--- config.mk ---
export PLATFORM = ihp-sg13g2
export DESIGN_NAME = jtag_tap_core
export DESIGN_NICKNAME = d
export VERILOG_FILES = /design/src/rtl/jtag_pkg.sv /design/src/rtl/jtag_tap_fsm.sv /design/src/rtl/jtag_tap_core.sv
export SDC_FILE = /design/constraint.sdc
export NUM_CORES = 1
export LEC_CHECK = 0
export BUFFER_PORTS_ARGS = -buffer_cell sg13g2_buf_2
export CORE_ASPECT_RATIO = 1.1
export CORE_MARGIN = 30
export CORE_UTILIZATION = 40
export DETAILED_ROUTE_END_ITERATION = 6
export PLACE_DENSITY = 0.62
export SETUP_SLACK_MARGIN = 0.4
export SLEW_MARGIN = 5
export SYNTH_ARGS = -nofsm -noshare
export SYNTH_HDL_FRONTEND = slang
export SYNTH_SLANG_ARGS = --single-unit
--- constraint.sdc ---
create_clock -name TCK -period 1.7 [get_ports TCK]
set_input_delay 0.17 -clock TCK [delete_from_list [all_inputs] [get_ports TCK]]
set_output_delay 0.17 -clock TCK [all_outputs]
set_load 0.01 [all_outputs]
--- src/rtl/jtag_pkg.sv ---
// TAP state encodings, DR select codes and capture constants shared by the TAP controller and core.
// State values match the existing TAP controller so STATE traces stay comparable across generations.
package jtag_pkg;

    localparam logic [3:0] ST_TEST_LOGIC_RESET = 4'h0;
    localparam logic [3:0] ST_RUN_TEST_IDLE    = 4'h1;
    localparam logic [3:0] ST_SELECT_DR        = 4'h2;
    localparam logic [3:0] ST_CAPTURE_DR       = 4'h3;
    localparam logic [3:0] ST_SHIFT_DR         = 4'h4;
    localparam logic [3:0] ST_EXIT1_DR         = 4'h5;
    localparam logic [3:0] ST_PAUSE_DR         = 4'h6;
    localparam logic [3:0] ST_EXIT2_DR         = 4'h7;
    localparam logic [3:0] ST_UPDATE_DR        = 4'h8;
    localparam logic [3:0] ST_SELECT_IR        = 4'h9;
    localparam logic [3:0] ST_CAPTURE_IR       = 4'hA;
    localparam logic [3:0] ST_SHIFT_IR         = 4'hB;
    localparam logic [3:0] ST_EXIT1_IR         = 4'hC;
    localparam logic [3:0] ST_PAUSE_IR         = 4'hD;
    localparam logic [3:0] ST_EXIT2_IR         = 4'hE;
    localparam logic [3:0] ST_UPDATE_IR        = 4'hF;

    typedef enum logic [3:0] {
        TEST_LOGIC_RESET = ST_TEST_LOGIC_RESET,
        RUN_TEST_IDLE    = ST_RUN_TEST_IDLE,
        SELECT_DR        = ST_SELECT_DR,
        CAPTURE_DR       = ST_CAPTURE_DR,
        SHIFT_DR         = ST_SHIFT_DR,
        EXIT1_DR         = ST_EXIT1_DR,
        PAUSE_DR         = ST_PAUSE_DR,
        EXIT2_DR         = ST_EXIT2_DR,
        UPDATE_DR        = ST_UPDATE_DR,
        SELECT_IR        = ST_SELECT_IR,
        CAPTURE_IR       = ST_CAPTURE_IR,
        SHIFT_IR         = ST_SHIFT_IR,
        EXIT1_IR         = ST_EXIT1_IR,
        PAUSE_IR         = ST_PAUSE_IR,
        EXIT2_IR         = ST_EXIT2_IR,
        UPDATE_IR        = ST_UPDATE_IR
    } tap_state_t;

    typedef enum logic [1:0] {
        DR_BYPASS,
        DR_IDCODE,
        DR_USER
    } dr_sel_t;

    localparam logic [1:0] IR_CAPTURE     = 2'b01;
    localparam logic       BYPASS_CAPTURE = 1'b0;
    localparam int         IDCODE_WIDTH   = 32;

    function automatic logic is_shift_state(input tap_state_t s);
        return (s == SHIFT_DR) || (s == SHIFT_IR);
    endfunction

endpackage

--- src/rtl/jtag_tap_fsm.sv ---
// IEEE 1149.1 TAP controller state register; STATE follows TMS one TCK posedge later.
// No backpressure: advances on every TCK posedge, TRST forces TEST_LOGIC_RESET asynchronously.
module jtag_tap_fsm
    import jtag_pkg::*;
(
    input  logic       TCK,
    input  logic       TRST,
    input  logic       TMS,
    output tap_state_t STATE
);

    tap_state_t state_q;
    tap_state_t state_d;

    always_ff @(posedge TCK or posedge TRST) begin
        if (TRST) begin
            state_q <= TEST_LOGIC_RESET;
        end else begin
            state_q <= state_d;
        end
    end

    always_comb begin
        state_d = state_q;
        case (state_q)
            TEST_LOGIC_RESET: state_d = TMS ? TEST_LOGIC_RESET : RUN_TEST_IDLE;
            RUN_TEST_IDLE:    state_d = TMS ? SELECT_DR        : RUN_TEST_IDLE;
            SELECT_DR:        state_d = TMS ? SELECT_IR        : CAPTURE_DR;
            CAPTURE_DR:       state_d = TMS ? EXIT1_DR         : SHIFT_DR;
            SHIFT_DR:         state_d = TMS ? EXIT1_DR         : SHIFT_DR;
            EXIT1_DR:         state_d = TMS ? UPDATE_DR        : PAUSE_DR;
            PAUSE_DR:         state_d = TMS ? EXIT2_DR         : PAUSE_DR;
            EXIT2_DR:         state_d = TMS ? UPDATE_DR        : SHIFT_DR;
            UPDATE_DR:        state_d = TMS ? SELECT_DR        : RUN_TEST_IDLE;
            SELECT_IR:        state_d = TMS ? TEST_LOGIC_RESET : CAPTURE_IR;
            CAPTURE_IR:       state_d = TMS ? EXIT1_IR         : SHIFT_IR;
            SHIFT_IR:         state_d = TMS ? EXIT1_IR         : SHIFT_IR;
            EXIT1_IR:         state_d = TMS ? UPDATE_IR        : PAUSE_IR;
            PAUSE_IR:         state_d = TMS ? EXIT2_IR         : PAUSE_IR;
            EXIT2_IR:         state_d = TMS ? UPDATE_IR        : SHIFT_IR;
            UPDATE_IR:        state_d = TMS ? SELECT_DR        : RUN_TEST_IDLE;
            default:          state_d = TEST_LOGIC_RESET;
        endcase
    end

    assign STATE = state_q;

endmodule

--- src/rtl/jtag_tap_core.sv ---
// JTAG TAP with instruction register, BYPASS, IDCODE and one user DR with parallel capture/update.
// Latency: STATE one posedge after TMS, TDO on the following negedge; no backpressure, TCK-paced.
module jtag_tap_core
    import jtag_pkg::*;
#(
    parameter int          IR_WIDTH     = 4,
    parameter logic [31:0] IDCODE_VAL   = 32'h1577_B001,
    parameter logic [3:0]  IDCODE_INSTR = 4'b0001,
    parameter logic [3:0]  USER_INSTR   = 4'b0010,
    parameter int          USER_WIDTH   = 8
) (
    input  logic                  TCK,
    input  logic                  TRST,
    input  logic                  TMS,
    input  logic                  TDI,
    output logic                  TDO,
    output logic                  TDO_EN,
    output logic [3:0]            STATE,
    output logic [IR_WIDTH-1:0]   IR_OUT,
    input  logic [USER_WIDTH-1:0] USER_CAP,
    output logic [USER_WIDTH-1:0] USER_UPD,
    output logic                  USER_UPD_STB
);

    localparam logic [IR_WIDTH-1:0] IDCODE_OP      = IR_WIDTH'(IDCODE_INSTR);
    localparam logic [IR_WIDTH-1:0] USER_OP        = IR_WIDTH'(USER_INSTR);
    localparam logic [IR_WIDTH-1:0] IR_CAPTURE_VAL = IR_WIDTH'(IR_CAPTURE);

    tap_state_t state;

    jtag_tap_fsm u_fsm (
        .TCK   (TCK),
        .TRST  (TRST),
        .TMS   (TMS),
        .STATE (state)
    );

    assign STATE = state;

    logic [IR_WIDTH-1:0]     ir_shift;
    logic [IR_WIDTH-1:0]     ir_shift_nxt;
    logic [IDCODE_WIDTH-1:0] idcode_shift;
    logic [USER_WIDTH-1:0]   user_shift;
    logic [USER_WIDTH-1:0]   user_shift_nxt;
    logic                    bypass_reg;
    dr_sel_t                 dr_sel;
    logic                    dr_lsb;
    logic                    tdo_nxt;

    // IDCODE is tested first so it keeps priority if both opcodes collapse to the same value.
    always_comb begin
        if (IR_OUT == IDCODE_OP) begin
            dr_sel = DR_IDCODE;
        end else if (IR_OUT == USER_OP) begin
            dr_sel = DR_USER;
        end else begin
            dr_sel = DR_BYPASS;
        end
    end

    // Written as shift-then-overwrite so widths of 1 need no special case.
    always_comb begin
        ir_shift_nxt                 = ir_shift >> 1;
        ir_shift_nxt[IR_WIDTH-1]     = TDI;
        user_shift_nxt               = user_shift >> 1;
        user_shift_nxt[USER_WIDTH-1] = TDI;
    end

    always_ff @(posedge TCK or posedge TRST) begin
        if (TRST) begin
            ir_shift <= '0;
            IR_OUT   <= IDCODE_OP;
        end else begin
            case (state)
                TEST_LOGIC_RESET: IR_OUT   <= IDCODE_OP;
                CAPTURE_IR:       ir_shift <= IR_CAPTURE_VAL;
                SHIFT_IR:         ir_shift <= ir_shift_nxt;
                UPDATE_IR:        IR_OUT   <= ir_shift;
                default:          ;
            endcase
        end
    end

    always_ff @(posedge TCK or posedge TRST) begin
        if (TRST) begin
            idcode_shift <= '0;
            user_shift   <= '0;
            bypass_reg   <= 1'b0;
        end else if (state == CAPTURE_DR) begin
            case (dr_sel)
                DR_IDCODE: idcode_shift <= IDCODE_VAL;
                DR_USER:   user_shift   <= USER_CAP;
                default:   bypass_reg   <= BYPASS_CAPTURE;
            endcase
        end else if (state == SHIFT_DR) begin
            case (dr_sel)
                DR_IDCODE: idcode_shift <= {TDI, idcode_shift[IDCODE_WIDTH-1:1]};
                DR_USER:   user_shift   <= user_shift_nxt;
                default:   bypass_reg   <= TDI;
            endcase
        end
    end

    // The strobe is registered alongside USER_UPD so both change in the same TCK cycle.
    always_ff @(posedge TCK or posedge TRST) begin
        if (TRST) begin
            USER_UPD     <= '0;
            USER_UPD_STB <= 1'b0;
        end else begin
            USER_UPD_STB <= 1'b0;
            if (state == UPDATE_DR && dr_sel == DR_USER) begin
                USER_UPD     <= user_shift;
                USER_UPD_STB <= 1'b1;
            end
        end
    end

    always_comb begin
        dr_lsb = bypass_reg;
        case (dr_sel)
            DR_IDCODE: dr_lsb = idcode_shift[0];
            DR_USER:   dr_lsb = user_shift[0];
            default:   ;
        endcase
        tdo_nxt = 1'b0;
        if (state == SHIFT_DR) begin
            tdo_nxt = dr_lsb;
        end else if (state == SHIFT_IR) begin
            tdo_nxt = ir_shift[0];
        end
    end

    // Falling-edge output stage gives the far end half a TCK of setup before its next sample.
    always_ff @(negedge TCK or posedge TRST) begin
        if (TRST) begin
            TDO    <= 1'b0;
            TDO_EN <= 1'b0;
        end else begin
            TDO    <= tdo_nxt;
            TDO_EN <= is_shift_state(state);
        end
    end

endmodule

==> results by group, run 1 <==
Setup path
  • Setup crit start kind: flop
  • Worst Path Arrival: 0.99 ns
  • Critical path required time: 1.05 ns
  • Flop-to-flop setup slack: 0.05 ns
  • R2R cell count: 4
  • Crit. End Element: flop
  • Setup CP Type: flop to flop
  • Worst path cell trace: xnor2_1 -> nand2_1 -> a22oi_1 -> o21ai_1
  • Crit-path max cell delay: 0.21 ns
  • Peak fanout along the critical path: 6
  • CP max stage cell: dfrbpq_2

Cells and area
  • Largest Register: idcode_shift
  • Post-layout nets: around 360
  • Commonest non-fill, non-tap cell in the layout: mux2_1
  • Largest regs: idcode_shift x32, USER_UPD x8, user_shift x8
  • Commonest non-fill, non-tap cells in the layout: mux2_1, dfrbpq_1, buf_1
  • Largest register FFs: 32
  • Final std cells w/o fill: 360
  • Share of cells above drive strength 1: 22.2%
  • Area Overhead vs Synth: 23.4%
  • Antenna cells: 0
  • Reg area: 0.00315 mm2
  • Layout fillers: 746
  • Multi-input gate area: 0.00211 mm2

Floorplanning
  • Die area: around 0.031 mm2
  • Initial Util: 40.7%
  • IO Count: 31
  • DIE WIDTH: 172 um
  • Core Box Area: 0.0135 mm2
  • Die height: 183 um
  • Tap cells: 0
  • Site row count: 32

Timing
  • Max-fanout violation count: 1
  • Setup_tns: 0 ns
  • Final setup violation count: 0
  • Fin. Hold Viols: 0
  • Final slew viol count: 0
  • Clk_skew: 0.0128 ns
  • Tightest Pin Transition: 0.236 ns
  • RSZ-0062 raised after global routing: yes
  • Slew Limit Headroom: 90.6%

Synth
  • Post-Syn Area per Cell: between 20 and 25 um2
  • Sequential-to-total area share from yosys stat: a little under three fifths
  • Cell Area, Synth: between 0.005 and 0.006 mm2
  • Count of cell types in the netlist: 27
  • Post-synthesis net count: 270
  • Synth Instances: between 200 and 300
  • Seq cells post-synth: 64
  • Warnings from Yosys: 1

Drt
  • Drt wl/cell: approximately 24 um
  • Vias: 2055
  • Via/cell ratio: 5.71
  • Initial DRC count: 119
  • Initial DRT Pass Iterations: 4
  • Drt total wl: approximately 8.7 mm
  • DRC: 0
  • ANT nets after route: 0

Run status
  • Status: complete, but fails checks
  • Failing checks: max-fanout violations

Pwr
  • Internal Power: 4530 uW
  • Sw Share: about a fifth
  • Sequential power share: 48.5%
  • Leakage: 0.470 uW
  • Pwr dens: 852 mW/mm2
  • Combinational share of power: 29.9%
  • Worst vdd ir: 6.91 mV
  • Clock power share: 21.6%
  • Psw: 1230 uW

Clocking
  • Worst-path clk slew: approximately 0.03 ns
  • CTS Hold Bufs: 0
  • Clock Path Buffers: 2
  • Total clock sinks: 64
  • Latest clock arrival within the worst-skew pair: 0.33 ns
  • TritonCTS clock tree: done
  • CTS Root Cell: buf_4
  • TritonCTS buffer count: 17
  • Maximum level of the CTS H-tree: 4

Global routing
  • Initial antenna violation count: 0
  • First-pass GRT wire length: approximately 14 mm
  • Pin count of the biggest net entering global routing: 17
  • Grt ovf: 0
  • GR Util All Layers: 3.91%
  • Via count of the first global-routing pass: 2214

Hold path
  • Hold Path Class: primary input to flop
  • Worst Hold Depth: 3

Job
  • Max Cap Viol: 0

Place
  • Dpl cells: 305
  • Number of I/O port buffers: 30
  • Dpl hpwl: 6.05 mm
  • Gpl congestion: 0.478
[layout make-up]
| type | instances | share of cell area (%) |
|---|---|---|
| timing repair buffer | 85 | 13.7 |
| inverter | 7 | 1.07 |
| clock buffer | 32 | 7.40 |
| sequential | 64 | 46.6 |
| multi-input combinational | 170 | 31.1 |
| clock inverter | 2 | 0.161 |
[worst max-delay path, delay by kind of cell, from the launching register on]
family | cells | cell delay [ns]
XOR/XNOR | 1 | 0.13
AND/OR/NAND/NOR | 1 | 0.11
flip-flops | 1 | 0.21
AO/OA/AOI/OAI | 2 | 0.22
[cell usage after synthesis, drive strengths merged]
library cell,n,share of area (%)
dfrbpq,64,57
mux2,59,20
and2,20,3.3
nand2b,18,3.0
buf,16,3.7
o21ai,13,2.2
nand2,12,1.6
nor2,12,1.7
a21oi,9,1.7
inv,8,0.89
nand3,8,1.3
nor2b,4,0.66
a22oi,3,0.59
nor3,3,0.50
a221oi,2,0.53
a21o,1,0.23
and3,1,0.23
nand3b,1,0.23
nand4,1,0.20
or4,1,0.26
xnor2,1,0.26
xor2,1,0.26
[per-layer routing]
layer / wire length, um / track usage (%) / up-vias
Metal5: 0 / 0 / -
Metal4: 178 / 0.169 / 0
Metal3: 3560 / 5.79 / 26
Metal2: 4930 / 10.1 / 905
Metal1: - / - / 1124
[stage by stage]
stage	hold WS [ns]	power [uW]	utilization, %	worst slack (ns)	instance area, um2
2_1_floorplan	0.273	3930	-	0.106	5520
3_5_place_dp	0.290	4130	43.3	0.110	5830
3_3_place_gp	0.287	4110	43.3	0.118	5830
5_1_grt	0.0457	6030	50.2	0.00590	6770
6_report	0.0536	5760	50.2	0.0531	6770
4_1_cts	0.0522	5480	48.1	0.0801	6480
[cell families after synthesis]
kind of cell           synth area share (%)
flip-flops                             57.2
AND/OR/NAND/NOR                        12.9
AO/OA/AOI/OAI                          5.19
XOR/XNOR                              0.530
buffers and inverters                  4.60
multiplexers                           19.5
[power groups by stage]
| stage | registers [uW] | clock network [uW] | logic, uW |
|---|---|---|---|
| global placement | 2810 | 6.98 | 1290 |
| global route | 2830 | 1330 | 1870 |
| floorplan | 2790 | 6.98 | 1140 |
| detailed placement | 2810 | 6.98 | 1310 |
| CTS | 2800 | 1270 | 1420 |
| finish | 2790 | 1250 | 1720 |
[timing repair]
action,in CTS,in global routing
pin swaps,7,6
hold endpoints to repair,0,0
resized for setup,11,25
endpoints found under the setup margin,32,46
setup buffers,13,9
[worst paths after layout]
kind,startpoint,endpoint
setup / recovery,IR_OUT[0],TDO
hold / removal,TDI,ir_shift[3]
setup reg to reg,IR_OUT[0],TDO
hold reg to reg,ir_shift[2],ir_shift[2]
max in group asynchronous,TRST,TDO_EN
min in group asynchronous,TRST,idcode_shift[26]
Note: power is estimated with default switching activity, not from simulation.
==> run 2: changes to the inputs <==
--- a/config.mk
+++ b/config.mk
@@ -5,12 +5,13 @@
 export SDC_FILE = /design/constraint.sdc
 export NUM_CORES = 1
 export LEC_CHECK = 0
+export ABC_AREA = 1
 export BUFFER_PORTS_ARGS = -buffer_cell sg13g2_buf_2
 export CORE_ASPECT_RATIO = 1.1
 export CORE_MARGIN = 30
-export CORE_UTILIZATION = 40
+export CORE_UTILIZATION = 45
 export DETAILED_ROUTE_END_ITERATION = 6
-export PLACE_DENSITY = 0.62
+export PLACE_DENSITY = 0.68
 export SETUP_SLACK_MARGIN = 0.4
 export SLEW_MARGIN = 5
 export SYNTH_ARGS = -nofsm -noshare
==> results by group, run 2 <==
Setup path
  • Setup CP Type: flop to flop
  • Peak fanout along the critical path: 3
  • Critical path required time: 1.06 ns
  • Worst Path Arrival: 1.00 ns
  • Crit. End Element: flop
  • R2R cell count: 6
  • Worst path cell trace: buf_1 -> buf_2 -> nor2_2 -> nand2_2 -> nand2b_1 -> nand2_1
  • CP max stage cell: dfrbpq_2
  • Crit-path max cell delay: approximately 0.19 ns
  • Setup crit start kind: flop

Global routing
  • Grt ovf: 0
  • First-pass GRT wire length: 15.7 mm
  • GR Util All Layers: under 10%
  • Via count of the first global-routing pass: 2580
  • Initial antenna violation count: 0
  • Pin count of the biggest net entering global routing: 17

Drt
  • Initial DRC count: 211
  • Metal4 Wirelength: 700 um
  • DRC: 0
  • Drt wl/cell: 22.2 um
  • Drt total wl: 10.7 mm
  • WL Metal2: approximately 6.0 mm
  • ANT nets after route: 0
  • Metal3 WL: 4.04 mm
  • Initial DRT Pass Iterations: 4
  • Vias: 2822
  • Via/cell ratio: 5.83

Timing
  • Tightest Pin Transition: 0.246 ns
  • RSZ-0062 raised after global routing: yes
  • Final setup violation count: 0
  • Final slew viol count: 0
  • Slew Limit Headroom: 90.2%
  • Max-fanout violation count: 1
  • Setup_tns: 0 ns
  • Clk_skew: approximately 0.013 ns
  • Fin. Hold Viols: 0

Clocking
  • Maximum level of the CTS H-tree: 4
  • CTS Root Cell: buf_4
  • Total clock sinks: between 60 and 70
  • Worst-path clk slew: 0.03 ns
  • TritonCTS buffer count: 17
  • TritonCTS clock tree: done
  • Clock Path Buffers: 2
  • CTS Hold Bufs: 0
  • Latest clock arrival within the worst-skew pair: 0.33 ns

Hold path
  • Hold Path Class: primary input to flop
  • Worst Hold Depth: 3

Pwr
  • Pwr dens: 759 mW/mm2
  • Leakage: 0.346 uW
  • Worst vdd ir: 4.58 mV

Synth
  • Sequential-to-total area share from yosys stat: 59.2%
  • Synth top cells by count: nand2_1, dfrbpq_1, o21ai_1, nor2_1, inv_1
  • Synth top area cells: dfrbpq_1, nand2_1, o21ai_1
  • Warnings from Yosys: 1
  • Post-synthesis net count: 348
  • Count of cell types in the netlist: 20
  • Yosys top cell area share: 59.2%
  • Most used DFF post-synth: dfrbpq_1
  • Cell Area, Synth: between 0.005 and 0.006 mm2
  • Most frequent cell after synthesis: nand2_1
  • Synth Instances: around 340
  • Post-Syn Area per Cell: 15.8 um2
  • Seq cells post-synth: 64
  • Area leader, netlist: dfrbpq_1

Cells and area
  • Largest register FFs: 32
  • Antenna cells: 0
  • Post-layout nets: approximately 480
  • Commonest non-fill, non-tap cell in the layout: nand2_1
  • Largest regs: idcode_shift x32, USER_UPD x8, user_shift x8
  • Commonest non-fill, non-tap cells in the layout: nand2_1, buf_1, dfrbpq_1
  • Post-route cell area: 0.00705 mm2
  • Area Overhead vs Synth: 33.2%
  • Layout fillers: about 600
  • Largest Register: idcode_shift
  • Share of cells above drive strength 1: between 20% and 30%

Floorplanning
  • Initial Util: 45.3%
  • Tap cells: 0
  • Site row count: 30
  • Die area: 0.0284 mm2
  • IO Count: 31
  • Core Box Area: between 0.01 and 0.015 mm2
  • DIE WIDTH: about 160 um
  • Die height: 174 um

Place
  • Gpl congestion: 0.480
  • Dpl hpwl: between 6 and 7 mm
  • Area after DPL: 0.00573 mm2
  • Number of I/O port buffers: 30

Run status
  • Status: complete, but fails checks
  • Failing checks: max-fanout violations

Job
  • Max Cap Viol: 0
run 2: cell types whose count changed after synthesis, moves of 4 or more:
cell      before  now
a21oi_1        7   11
inv_1          7   30
nand2_1       12  100
buf_4          0    6
nor2_1        11   36
mux2_1        59    0
buf_8          5    0
o21ai_1       13   58
nand3_1        8    4
and2_1        20    0
nand2b_1      18    2
buf_1          8    3
run 2: final timing paths:
check / startpoint / to / slack, ns
max: u_fsm.STATE[3] / TDO / 0.06
min: TMS / u_fsm.STATE[1] / 0.04
max reg2reg: u_fsm.STATE[3] / TDO / 0.06
min reg2reg: USER_UPD[7] / USER_UPD[7] / 0.29
max in group asynchronous: TRST / USER_UPD_STB / 0.65
min in group asynchronous: TRST / IR_OUT[3] / 0.09
run 2: worst max-delay path, delay by kind of cell (launching register included):
kind                   cells  cell delay [ns]
DFF                        1             0.19
buffers and inverters      2             0.16
and+or+nand+nor            4             0.30
run 2: logic make-up after synthesis:
family / after synthesis / synth area share (%)
AOI/OAI and AO/OA: 72 / 12.5
buffers and inverters: 45 / 6.17
DFF: 64 / 59.2
and+or+nand+nor: 155 / 22.2
run 2: layout make-up:
class / instances / area (um2) / share of cell area [%]
Clock buffer: 32 / 501 / 7.10
Clock inverter: 2 / 10.9 / 0.154
Timing Repair Buffer: 128 / 1310 / 18.5
Multi-Input combinational cell: 227 / 1880 / 26.7
Inverter: 31 / 210 / 2.98
Sequential cell: 64 / 3140 / 44.6
run 2: through the flow:
stage	util (%)	total power, uW	setup slack [ns]	instances	hold WS, ns
3_5_place_dp	49.0	3580	0.0969	389	0.281
4_1_cts	55.9	4940	0.0692	456	0.0309
2_1_floorplan	-	3340	0.154	336	0.266
6_report	60.3	5350	0.0595	484	0.0426
5_1_grt	60.3	5580	0.00214	484	0.0328
3_3_place_gp	49.0	3560	0.114	389	0.276
run 2: repair_timing:
action                                 in CTS  in global routing
endpoints found under the hold margin       0                  0
setup endpoints to repair                  32                 43
pin swaps                                   4                 30
gates resized for setup                    19                 52
setup buffers                              34                 28
run 2: metal layers:
layer | track usage (%) | part of all wire [%] | vias up
Metal1 | - | - | 1413
Metal3 | 6.59 | 38 | 126
Metal5 | 0 | 0.028 | -
Metal4 | 0.249 | 6.5 | 2
Metal2 | 13.4 | 56 | 1281
run 2: where the power goes:
| group | internal (uW) | total [uW] | switching [uW] |
|---|---|---|---|
| clock | 810 | 1250 | 440 |
| sequential | 2510 | 2640 | 131 |
| combinational | 723 | 1460 | 741 |
| total | 4040 | 5350 | 1310 |
